**config.mk**
```make
export PLATFORM = ihp-sg13g2
export DESIGN_NAME = rv_decapsulator
export DESIGN_NICKNAME = d
export VERILOG_FILES = /design/src/rtl/rv_decapsulator_pkg.sv /design/src/rtl/rv_atb_byte_unpacker.sv /design/src/rtl/rv_decapsulator.sv
export SDC_FILE = /design/constraint.sdc
export NUM_CORES = 1
export LEC_CHECK = 0
export BUFFER_PORTS_ARGS = -buffer_cell sg13g2_buf_4
export CORE_UTILIZATION = 31
export CTS_CLUSTER_DIAMETER = 150
export CTS_CLUSTER_SIZE = 8
export DETAILED_ROUTE_END_ITERATION = 8
export HOLD_SLACK_MARGIN = 0.06
export SLEW_MARGIN = 20
export SYNTH_ARGS = -nofsm -noshare
export SYNTH_HDL_FRONTEND = slang
export SYNTH_SLANG_ARGS = --single-unit
```
**constraint.sdc**
```tcl
create_clock -name clk_i -period 10.5 [get_ports clk_i]
set_input_delay 1.05 -clock clk_i [delete_from_list [all_inputs] [get_ports clk_i]]
set_output_delay 1.05 -clock clk_i [all_outputs]
set_load 0.02 [all_outputs]
```
**src/rtl/rv_decapsulator_pkg.sv**
```systemverilog
// Shared encapsulation definitions: header field positions and parser states.
package rv_decapsulator_pkg;

    // Header byte layout
    localparam int unsigned HDR_LEN_LSB  = 0;
    localparam int unsigned HDR_LEN_MSB  = 4;
    localparam int unsigned HDR_TIME_BIT = 7;

    // Parser states
    typedef enum logic [2:0] {
        HDR,
        SKIP,
        TIME,
        PAY,
        OUT
    } parse_state_t;

    // Number of bytes in a timestamp field of the given width
    function automatic int unsigned t_bytes(input int unsigned t_len);
        return t_len / 8;
    endfunction

endpackage

```
**src/rtl/rv_atb_byte_unpacker.sv**
```systemverilog
// Single-entry ATB beat buffer that serialises an accepted beat into bytes.
module rv_atb_byte_unpacker #(
    parameter int unsigned DATA_LEN = 32
) (
    input  logic                        clk_i,
    input  logic                        rst_i,
    input  logic                        atvalid_i,
    output logic                        atready_o,
    input  logic [DATA_LEN-1:0]         atdata_i,
    input  logic [$clog2(DATA_LEN)-4:0] atbytes_i,
    input  logic [6:0]                  atid_i,
    output logic                        byte_valid,
    output logic [7:0]                  byte_data,
    output logic [6:0]                  byte_atid,
    input  logic                        byte_take
);

    localparam int unsigned BW = $clog2(DATA_LEN) - 3;

    logic                buf_valid;
    logic [DATA_LEN-1:0] buf_data;
    logic [BW-1:0]       buf_last;
    logic [BW-1:0]       rd_idx;
    logic [6:0]          buf_atid;
    logic                on_last;

    // A new beat may enter when the buffer is empty or its final byte leaves now
    assign on_last    = buf_valid && (rd_idx == buf_last);
    assign atready_o  = !buf_valid || (on_last && byte_take);
    assign byte_valid = buf_valid;
    assign byte_data  = 8'(buf_data >> {rd_idx, 3'b000});
    assign byte_atid  = buf_atid;

    // Beat load has priority over draining so the buffer refills without a gap
    always_ff @(posedge clk_i or posedge rst_i) begin
        if (rst_i) begin
            buf_valid <= 1'b0;
            buf_data  <= '0;
            buf_last  <= '0;
            rd_idx    <= '0;
            buf_atid  <= '0;
        end else if (atvalid_i && atready_o) begin
            buf_valid <= 1'b1;
            buf_data  <= atdata_i;
            buf_last  <= atbytes_i;
            rd_idx    <= '0;
            buf_atid  <= atid_i;
        end else if (byte_take && buf_valid) begin
            if (on_last) begin
                buf_valid <= 1'b0;
            end else begin
                rd_idx <= rd_idx + BW'(1);
            end
        end
    end

endmodule

```
**src/rtl/rv_decapsulator.sv**
```systemverilog
// ATB sink that parses encapsulated trace packets and presents them on a packet port.
module rv_decapsulator
    import rv_decapsulator_pkg::*;
#(
    parameter int unsigned DATA_LEN    = 32,
    parameter int unsigned T_LEN       = 64,
    parameter int unsigned PAYLOAD_LEN = 248
) (
    input  logic                        clk_i,
    input  logic                        rst_i,
    input  logic                        atvalid_i,
    output logic                        atready_o,
    input  logic [DATA_LEN-1:0]         atdata_i,
    input  logic [$clog2(DATA_LEN)-4:0] atbytes_i,
    input  logic [6:0]                  atid_i,
    output logic                        afvalid_o,
    input  logic                        afready_i,
    input  logic                        flush_i,
    output logic                        pkt_valid_o,
    input  logic                        pkt_ready_i,
    output logic [4:0]                  pkt_length_o,
    output logic [PAYLOAD_LEN-1:0]      pkt_payload_o,
    output logic                        pkt_notime_o,
    output logic [T_LEN-1:0]            pkt_timestamp_o,
    output logic [6:0]                  pkt_atid_o,
    output logic [15:0]                 pkt_count_o
);

    localparam int unsigned T_BYTES = t_bytes(T_LEN);

    logic         byte_valid;
    logic [7:0]   byte_data;
    logic [6:0]   byte_atid;
    logic         byte_take;

    parse_state_t state, state_nxt;
    logic [7:0]   cnt;
    logic [4:0]   hdr_len;
    logic         hdr_time;
    logic         time_last;
    logic         pay_last;

    rv_atb_byte_unpacker #(
        .DATA_LEN (DATA_LEN)
    ) u_unpacker (
        .clk_i      (clk_i),
        .rst_i      (rst_i),
        .atvalid_i  (atvalid_i),
        .atready_o  (atready_o),
        .atdata_i   (atdata_i),
        .atbytes_i  (atbytes_i),
        .atid_i     (atid_i),
        .byte_valid (byte_valid),
        .byte_data  (byte_data),
        .byte_atid  (byte_atid),
        .byte_take  (byte_take)
    );

    assign hdr_len     = byte_data[HDR_LEN_MSB:HDR_LEN_LSB];
    assign hdr_time    = byte_data[HDR_TIME_BIT];
    assign time_last   = (cnt == 8'(T_BYTES - 1));
    assign pay_last    = (cnt == ({3'b000, pkt_length_o} - 8'd1));
    assign byte_take   = byte_valid && (state != OUT);
    assign pkt_valid_o = (state == OUT);

    // Parser state register
    always_ff @(posedge clk_i or posedge rst_i) begin
        if (rst_i) begin
            state <= HDR;
        end else begin
            state <= state_nxt;
        end
    end

    // Next-state decode: one byte per cycle in every state except OUT
    always_comb begin
        state_nxt = state;
        case (state)
            HDR: begin
                if (byte_valid) begin
                    if (hdr_len == 5'd0) begin
                        state_nxt = hdr_time ? SKIP : HDR;
                    end else begin
                        state_nxt = hdr_time ? TIME : PAY;
                    end
                end
            end
            SKIP:    if (byte_valid && time_last) state_nxt = HDR;
            TIME:    if (byte_valid && time_last) state_nxt = PAY;
            PAY:     if (byte_valid && pay_last)  state_nxt = OUT;
            OUT:     if (pkt_ready_i)             state_nxt = HDR;
            default: state_nxt = HDR;
        endcase
    end

    // Field capture and packet counter; the packet registers are only reloaded
    // by headers that start a real packet, so discarded headers leave them as is
    always_ff @(posedge clk_i or posedge rst_i) begin
        if (rst_i) begin
            cnt             <= '0;
            pkt_length_o    <= '0;
            pkt_payload_o   <= '0;
            pkt_notime_o    <= 1'b0;
            pkt_timestamp_o <= '0;
            pkt_atid_o      <= '0;
            pkt_count_o     <= '0;
        end else begin
            case (state)
                HDR: begin
                    if (byte_valid) begin
                        cnt <= '0;
                        if (hdr_len != 5'd0) begin
                            pkt_length_o    <= hdr_len;
                            pkt_notime_o    <= !hdr_time;
                            pkt_atid_o      <= byte_atid;
                            pkt_payload_o   <= '0;
                            pkt_timestamp_o <= '0;
                        end
                    end
                end
                SKIP: begin
                    if (byte_valid) cnt <= time_last ? 8'd0 : cnt + 8'd1;
                end
                TIME: begin
                    if (byte_valid) begin
                        pkt_timestamp_o <= pkt_timestamp_o | (T_LEN'(byte_data) << {cnt, 3'b000});
                        cnt             <= time_last ? 8'd0 : cnt + 8'd1;
                    end
                end
                PAY: begin
                    if (byte_valid) begin
                        pkt_payload_o <= pkt_payload_o | (PAYLOAD_LEN'(byte_data) << {cnt, 3'b000});
                        cnt           <= cnt + 8'd1;
                    end
                end
                OUT: begin
                    if (pkt_ready_i) pkt_count_o <= pkt_count_o + 16'd1;
                end
                default: cnt <= '0;
            endcase
        end
    end

    // Flush request: set by a pulse, held until the source acknowledges
    always_ff @(posedge clk_i or posedge rst_i) begin
        if (rst_i) begin
            afvalid_o <= 1'b0;
        end else if (afvalid_o) begin
            afvalid_o <= !afready_i;
        end else begin
            afvalid_o <= flush_i;
        end
    end

endmodule

```
# Word level (Yosys, flattened, before mapping)
# Cells that the tools add are included.
# totals
rom_bits,0
word_cells,98
input_bits,47
register_bits,397
ramBits,0
mem_count,0
out_inout_bits,344
latchBits,0
# op_classes
div_mod_pow,0
n_eq_ne,18
n_addsub,4
order_cmp,0
muxes,29
shift,3
n_bitwise,3
n_reduce_logical,27
mul,0
# op_table
op,n
$mux 248,3
$pmux 248 s2,1
$or 248x248->248,1
$shl 8x11->248,1
$mux 64,3
$pmux 64 s2,1
$or 64x64->64,1
$shl 8x11->64,1
$mux 8,4
$pmux 8 s4,1
$shr 32x5->8,1
$add 16x1->16 const B,1
$mux 3,5
$pmux 3 s5,1
$reduce_and 4->1,3
$ne 2x1->1 const B,5
$ne 2x2->1 const B,5
$add 8x1->8 const B,1
$eq 8x3->1 const B,1
$eq 8x8->1,1
$mux 2,4
$reduce_bool 2->1,4
$logic_and 1x1->1,7
$eq 3x2->1 const B,2
other kinds (17),26

# Logic depth before layout (Yosys ltp)
# depth
depth_word,7
depth_mapped,11
depth_no_buf,6

# By module
# From an unflattened synthesis, not the netlist that was laid out.
# hier_totals
hier_cells,1750
hier_area_um2,31494.2
# by_module_without_submodules
mod,cells_per_inst,seq_area_each_um2,area_each_um2,instances
rv_decapsulator,1614,17293.0,27885.4,1
rv_atb_byte_unpacker,136,2155.5,3608.8,1

# Worst setup path after synthesis
# No wires, ideal clock.
# synth_path
path_type,input port to flip-flop
startpoint,input pkt_ready_i
endpoint,register pkt_count_o[14]
required_time_ps,10375
path_buffers,1
t_arrival_ps,2019
setup_slack_ps,8356
setup_time_ps,125
cell_stages,7
cell_sequence,and3_1 -> nand4_1 -> nor3_2 -> and3_1 -> buf_8 -> nand4_1 -> xnor2_1
# synth_via
elab_chain_cells,1
# synth_rtl
item,line,rtl
start: declaration,rv_decapsulator.sv:20,"input logic pkt_ready_i,"
$reduce_and 2->1 (no line),--,
end signal: assignment,rv_decapsulator.sv:137,if (pkt_ready_i) pkt_count_o <= pkt_count_o + 16'd1;
end: declaration,rv_decapsulator.sv:26,output logic [15:0] pkt_count_o
# Every way passes these cells.
# A chain may end at the register's enable or synchronous reset.

# Final worst setup path
# layout_path
startpoint,register u_unpacker.rd_idx[0]
endpoint,register pkt_payload_o[221]
# layout_via
elab_chain_cells,5
word_cells_on_any_way,8
cone_classes,1 x eq/ne; 2 x shift; 2 x mux; 1 x bitwise; 2 x reduce/logical
# layout_rtl
item,line,rtl
start: declaration,rv_atb_byte_unpacker.sv:23,logic [BW-1:0] rd_idx;
start signal: assignment,rv_atb_byte_unpacker.sv:52,rd_idx <= rd_idx + BW'(1);
$shr 32x5->8 *,rv_atb_byte_unpacker.sv:31,"assign byte_data = 8'(buf_data >> {rd_idx, 3'b000});"
$shl 8x11->248,rv_decapsulator.sv:132,"pkt_payload_o <= pkt_payload_o | (PAYLOAD_LEN'(byte_data) << {cnt, 3'b000});"
$or 248x248->248,rv_decapsulator.sv:132,
$mux 248,rv_decapsulator.sv:131,if (byte_valid) begin
$pmux 248 s2,rv_decapsulator.sv:108,case (state)
end signal: assignment,rv_decapsulator.sv:132,
end: declaration,rv_decapsulator.sv:22,"output logic [PAYLOAD_LEN-1:0] pkt_payload_o,"
# Every way passes the cells marked *; elsewhere a longest branch is shown, timed or not. The select of a mux whose other input is x is not followed.

==> Flow_metrics.wiki <==
{| class="wikitable"
! Metric !! Value
|-
| Result of the run || complete, no violations
|-
| FF-to-FF Start || u_unpacker.rd_idx[0]
|-
| First-pass GRT wire length || 112,000 um
|-
| Max Fclk || 0.283 GHz
|-
| Post-synthesis instance area || 29,500 um2
|-
| Final-stage net count || just under 2k
|-
| Clock period minus worst slack || about 3.5 ns
|-
| CTS resizes || 0
|-
| Power density of the placed cells || 156 nW/um2
|-
| Cell count after synthesis || between 1k and 1.5k
|-
| Worst Setup Start Kind || register
|-
| Slew HR || 69.8%
|-
| Sink Count || 397
|-
| Period utilization || 33.7%
|-
| Worst Hold End || pkt_count_o[15]
|-
| Clock tree from TritonCTS || built
|-
| Taps Inserted || 0
|-
| Initial antenna violation count || 0
|-
| Post-detailed-placement half-perimeter wirelength || slightly above 60,000 um
|-
| RSZ-0062 raised after global routing || no
|-
| Rows || between 80 and 90
|-
| Maximum vdd drop || 1.97 mV
|-
| Chain of cells forming the critical path || buf_1 -> mux4_1 -> nor4_2 -> nor2b_2 -> nor2b_1 -> buf_1 -> buf_1 -> buf_1 -> buf_1 -> buf_1 -> buf_1 -> buf_1 -> buf_1 -> buf_1 -> buf_1 -> buf_1 -> nor2_1
|-
| Count of synthesis-stage warnings from yosys || 1
|-
| Number of distinct library cell variants in the gate-level netlist after synthesis || 34
|-
| # DRC || 0
|-
| Setup tns final || 0 ns
|-
| Mux share of post-synthesis cell area || 4.42%
|-
| Clock buffer count from CTS || 59
|-
| Total routing usage reported by global routing || 8.38%
|-
| Data required time at the worst endpoint || 10.67 ns
|-
| Core region area || 94,200 um2
|-
| Input/output buffers || 390
|-
| Pins over their fanout limit || 0
|-
| Signal arrival time at the worst endpoint || 3.71 ns
|-
| Via-per-instance ratio || around 6.3
|-
| Xor/xnor cell area share of the yosys netlist || 1.23%
|-
| Maximum single-stage delay on the critical path || 0.34 ns
|-
| Largest family of logic cells by synthesized area || simple AND/OR/NAND/NOR gates
|-
| Final setup vio count || 0
|-
| Iter 0 DRT Violations || 518
|-
| Depth of the worst hold-timing path || 1
|-
| Count of buffering cells on the critical path with inverters included || 12
|-
| Final hold slack || 0.282 ns
|-
| Clock latency reported for the late side of the worst-skew pair || between 0.2 and 0.3 ns
|-
| Measured slew at the worst slew-check pin || 0.757 ns
|-
| Path category of the worst min-delay check || register to register
|-
| CTS H-tree lvls || 3
|-
| Clk_skew || 0.00886 ns
|-
| Die width || 343 um
|-
| Final RePlAce weighted congestion || 0.595
|-
| Worst Setup Path Type || register to register
|-
| Ratio of cells with drive above 1 in the final layout || 25.3%
|-
| Number of inserted diodes || 0
|-
| CTS root buf || sg13g2_buf_16
|-
| Starting density of the core || 31.3%
|-
| Number of hold buffers added after cts || 0
|-
| Post-synthesis simple-gate area fraction || 12.7%
|-
| Slack of the worst reg-to-reg path || 6.96 ns
|-
| Smallest setup slack after layout || around 7 ns
|-
| Total of max-cap violations || 0
|-
| Number of pins with negative max-slew slack in the final report || 0
|-
| Total Routed Length || roughly 77,000 um
|-
| Largest net degree at the start of global routing || 9
|-
| Critical-path cell with the highest stage delay || sg13g2_buf_1
|-
| WL per Instance || 39.4 um
|-
| Clock Path Buffers || 3
|-
| Placement-stage worst setup slack || about 7 ns
|-
| Count of final hold-check violations || 0
|-
| Number of global-route vias before repair || 13.3k
|-
| Count of filler cells inserted in the layout || between 5k and 6k
|-
| Worst Path Max Fanout || 8
|-
| Grt ovf || 0
|-
| Reg2reg end || pkt_payload_o[221]
|-
| Endpoint type of the worst setup path || register
|-
| Routed via count || 12.2k
|-
| Overall Power || 0.00595 W
|-
| Sequential-to-total area share from yosys stat || around two thirds
|-
| LEAKAGE || approximately 3800 nW
|-
| Cell family with the largest share of critical-path delay || buffers and inverters
|-
| # IOs || approximately 400
|-
| Clock-pin slew reported for the worst setup and hold paths after clock tree synthesis || 0.03 ns
|-
| Mean Syn Cell Area || 20.7 um2
|-
| Hold_sp || pkt_count_o[15]
|-
| Number of cell instances on the worst register-to-register path || 17
|-
| Height of the die || 343 um
|-
| DRT Pass-1 Iters || 4
|-
| Launching element of the worst setup path || u_unpacker.rd_idx[0]
|-
| Antenna-violating nets left || 0
|-
| Post-CTS setup buffers || 0
|-
| Compound-Gate Fraction of Synth Area || 10.9%
|-
| Synthesized net count || around 1.5k
|-
| Post-synthesis to final-layout area growth || 29.0%
|-
| Register bit count reported by yosys || roughly 400
|-
| Die area || 118,000 um2
|-
| Most repeated library cell on the critical path || sg13g2_buf_1
|}
==> power breakdown <==
part           total (W)  switching, W  internal [W]
sequential       0.00289      0.000221       0.00267
clock            0.00136      0.000455      0.000905
combinational    0.00170       0.00105      0.000649
==> worst reg2reg max path, delay by kind of cell (launching register included) <==
kind / cells / stage delay, ns
and+or+nand+nor: 4 / 0.47
DFF: 1 / 0.27
buffers and inverters: 12 / 2.36
muxes: 1 / 0.34
==> through the flow <==
| step | cell area [um2] | utilization, % | std cells |
|---|---|---|---|
| after global routing | 38000 | 40.4 | 1946 |
| after CTS | 38000 | 40.4 | 1946 |
| after floorplan | 29500 | - | 1422 |
| final | 38000 | 40.4 | 1946 |
| after global placement | 35100 | 37.2 | 1880 |
| after detailed placement | 35100 | 37.2 | 1880 |
==> sequential cells by signal, indices dropped and copies added, names as in the netlist <==
signal / cells
afvalid_o: 1
cnt: 8
pkt_atid_o: 7
pkt_count_o: 16
pkt_length_o: 5
pkt_notime_o: 1
pkt_payload_o: 248
pkt_timestamp_o: 64
state: 3
u_unpacker.buf_data: 32
u_unpacker.buf_last: 2
u_unpacker.byte_atid: 7
u_unpacker.byte_valid: 1
u_unpacker.rd_idx: 2
==> cells by family after synthesis <==
logic type	Yosys count
AND/OR/NAND/NOR	466
flip-flops	397
AO/OA/AOI/OAI	351
buffers and inverters	120
multiplexers	63
XOR/XNOR	25
==> synthesized netlist by cell type, drive strengths merged <==
cell type / number / share of area (%)
a21o: 1 / 0.043
a21oi: 322 / 9.9
a221oi: 1 / 0.049
a22oi: 5 / 0.18
and2: 20 / 0.62
and3: 4 / 0.17
buf: 107 / 4.6
dfrbpq: 397 / 66
inv: 13 / 0.24
mux2: 55 / 3.4
mux4: 8 / 1.0
nand2: 18 / 0.47
nand2b: 4 / 0.12
nand3: 14 / 0.43
nand3b: 4 / 0.17
nand4: 6 / 0.22
nor2: 366 / 9.3
nor2b: 8 / 0.26
nor3: 12 / 0.52
nor4: 5 / 0.22
o21ai: 22 / 0.68
or2: 3 / 0.092
or3: 1 / 0.043
or4: 1 / 0.049
xnor2: 18 / 0.89
xor2: 7 / 0.34
==> metal layers <==
layer / share of wire [%] / track usage, % / wire (um)
Metal5: 0 / 0 / 0
Metal4: 1.2 / 0.0609 / 910
Metal3: 51 / 15.4 / 39100
Metal2: 48 / 18.2 / 36600
==> worst max-delay path by stage <==
stage	endpoint	slack, ns	cells after the start
after floorplan	afvalid_o	2.56	1
after global placement	pkt_payload_o[217]	7.13	17
after detailed placement	pkt_payload_o[221]	7.03	17
after CTS	pkt_payload_o[222]	7.02	17
after global routing	pkt_payload_o[218]	6.69	17
final	pkt_payload_o[221]	6.96	17
==> layout make-up <==
| type | instances | area (um2) | area share (%) |
|---|---|---|---|
| inverter | 13 | 70.8 | 0.186 |
| clock buffer | 66 | 2970 | 7.81 |
| multi-input combinational | 905 | 8620 | 22.7 |
| timing repair buffer | 565 | 6930 | 18.2 |
| sequential | 397 | 19400 | 51.1 |
==> placed cells by master (no fill, tap or decap), types with 4 or more instances in the layout <==
master	netlist	final
sg13g2_nor4_1	4	4
sg13g2_nor2_2	26	26
sg13g2_xnor2_1	18	18
sg13g2_nor3_2	6	6
sg13g2_mux4_1	8	8
sg13g2_dfrbpq_1	397	397
sg13g2_nand2_1	16	16
sg13g2_o21ai_1	22	22
sg13g2_a22oi_1	5	5
sg13g2_buf_1	36	175
sg13g2_nor3_1	6	6
sg13g2_nor2_1	340	340
sg13g2_nand3b_1	4	4
sg13g2_a21oi_1	322	322
sg13g2_nor2b_1	7	7
sg13g2_nand3_1	14	14
sg13g2_buf_4	9	390
sg13g2_buf_16	0	65
sg13g2_nand2b_1	4	4
sg13g2_and2_1	20	20
sg13g2_nand4_1	6	6
sg13g2_xor2_1	7	7
sg13g2_mux2_1	55	55
sg13g2_and3_1	4	4
sg13g2_inv_1	13	13
Power figures use the tool's default switching activity.
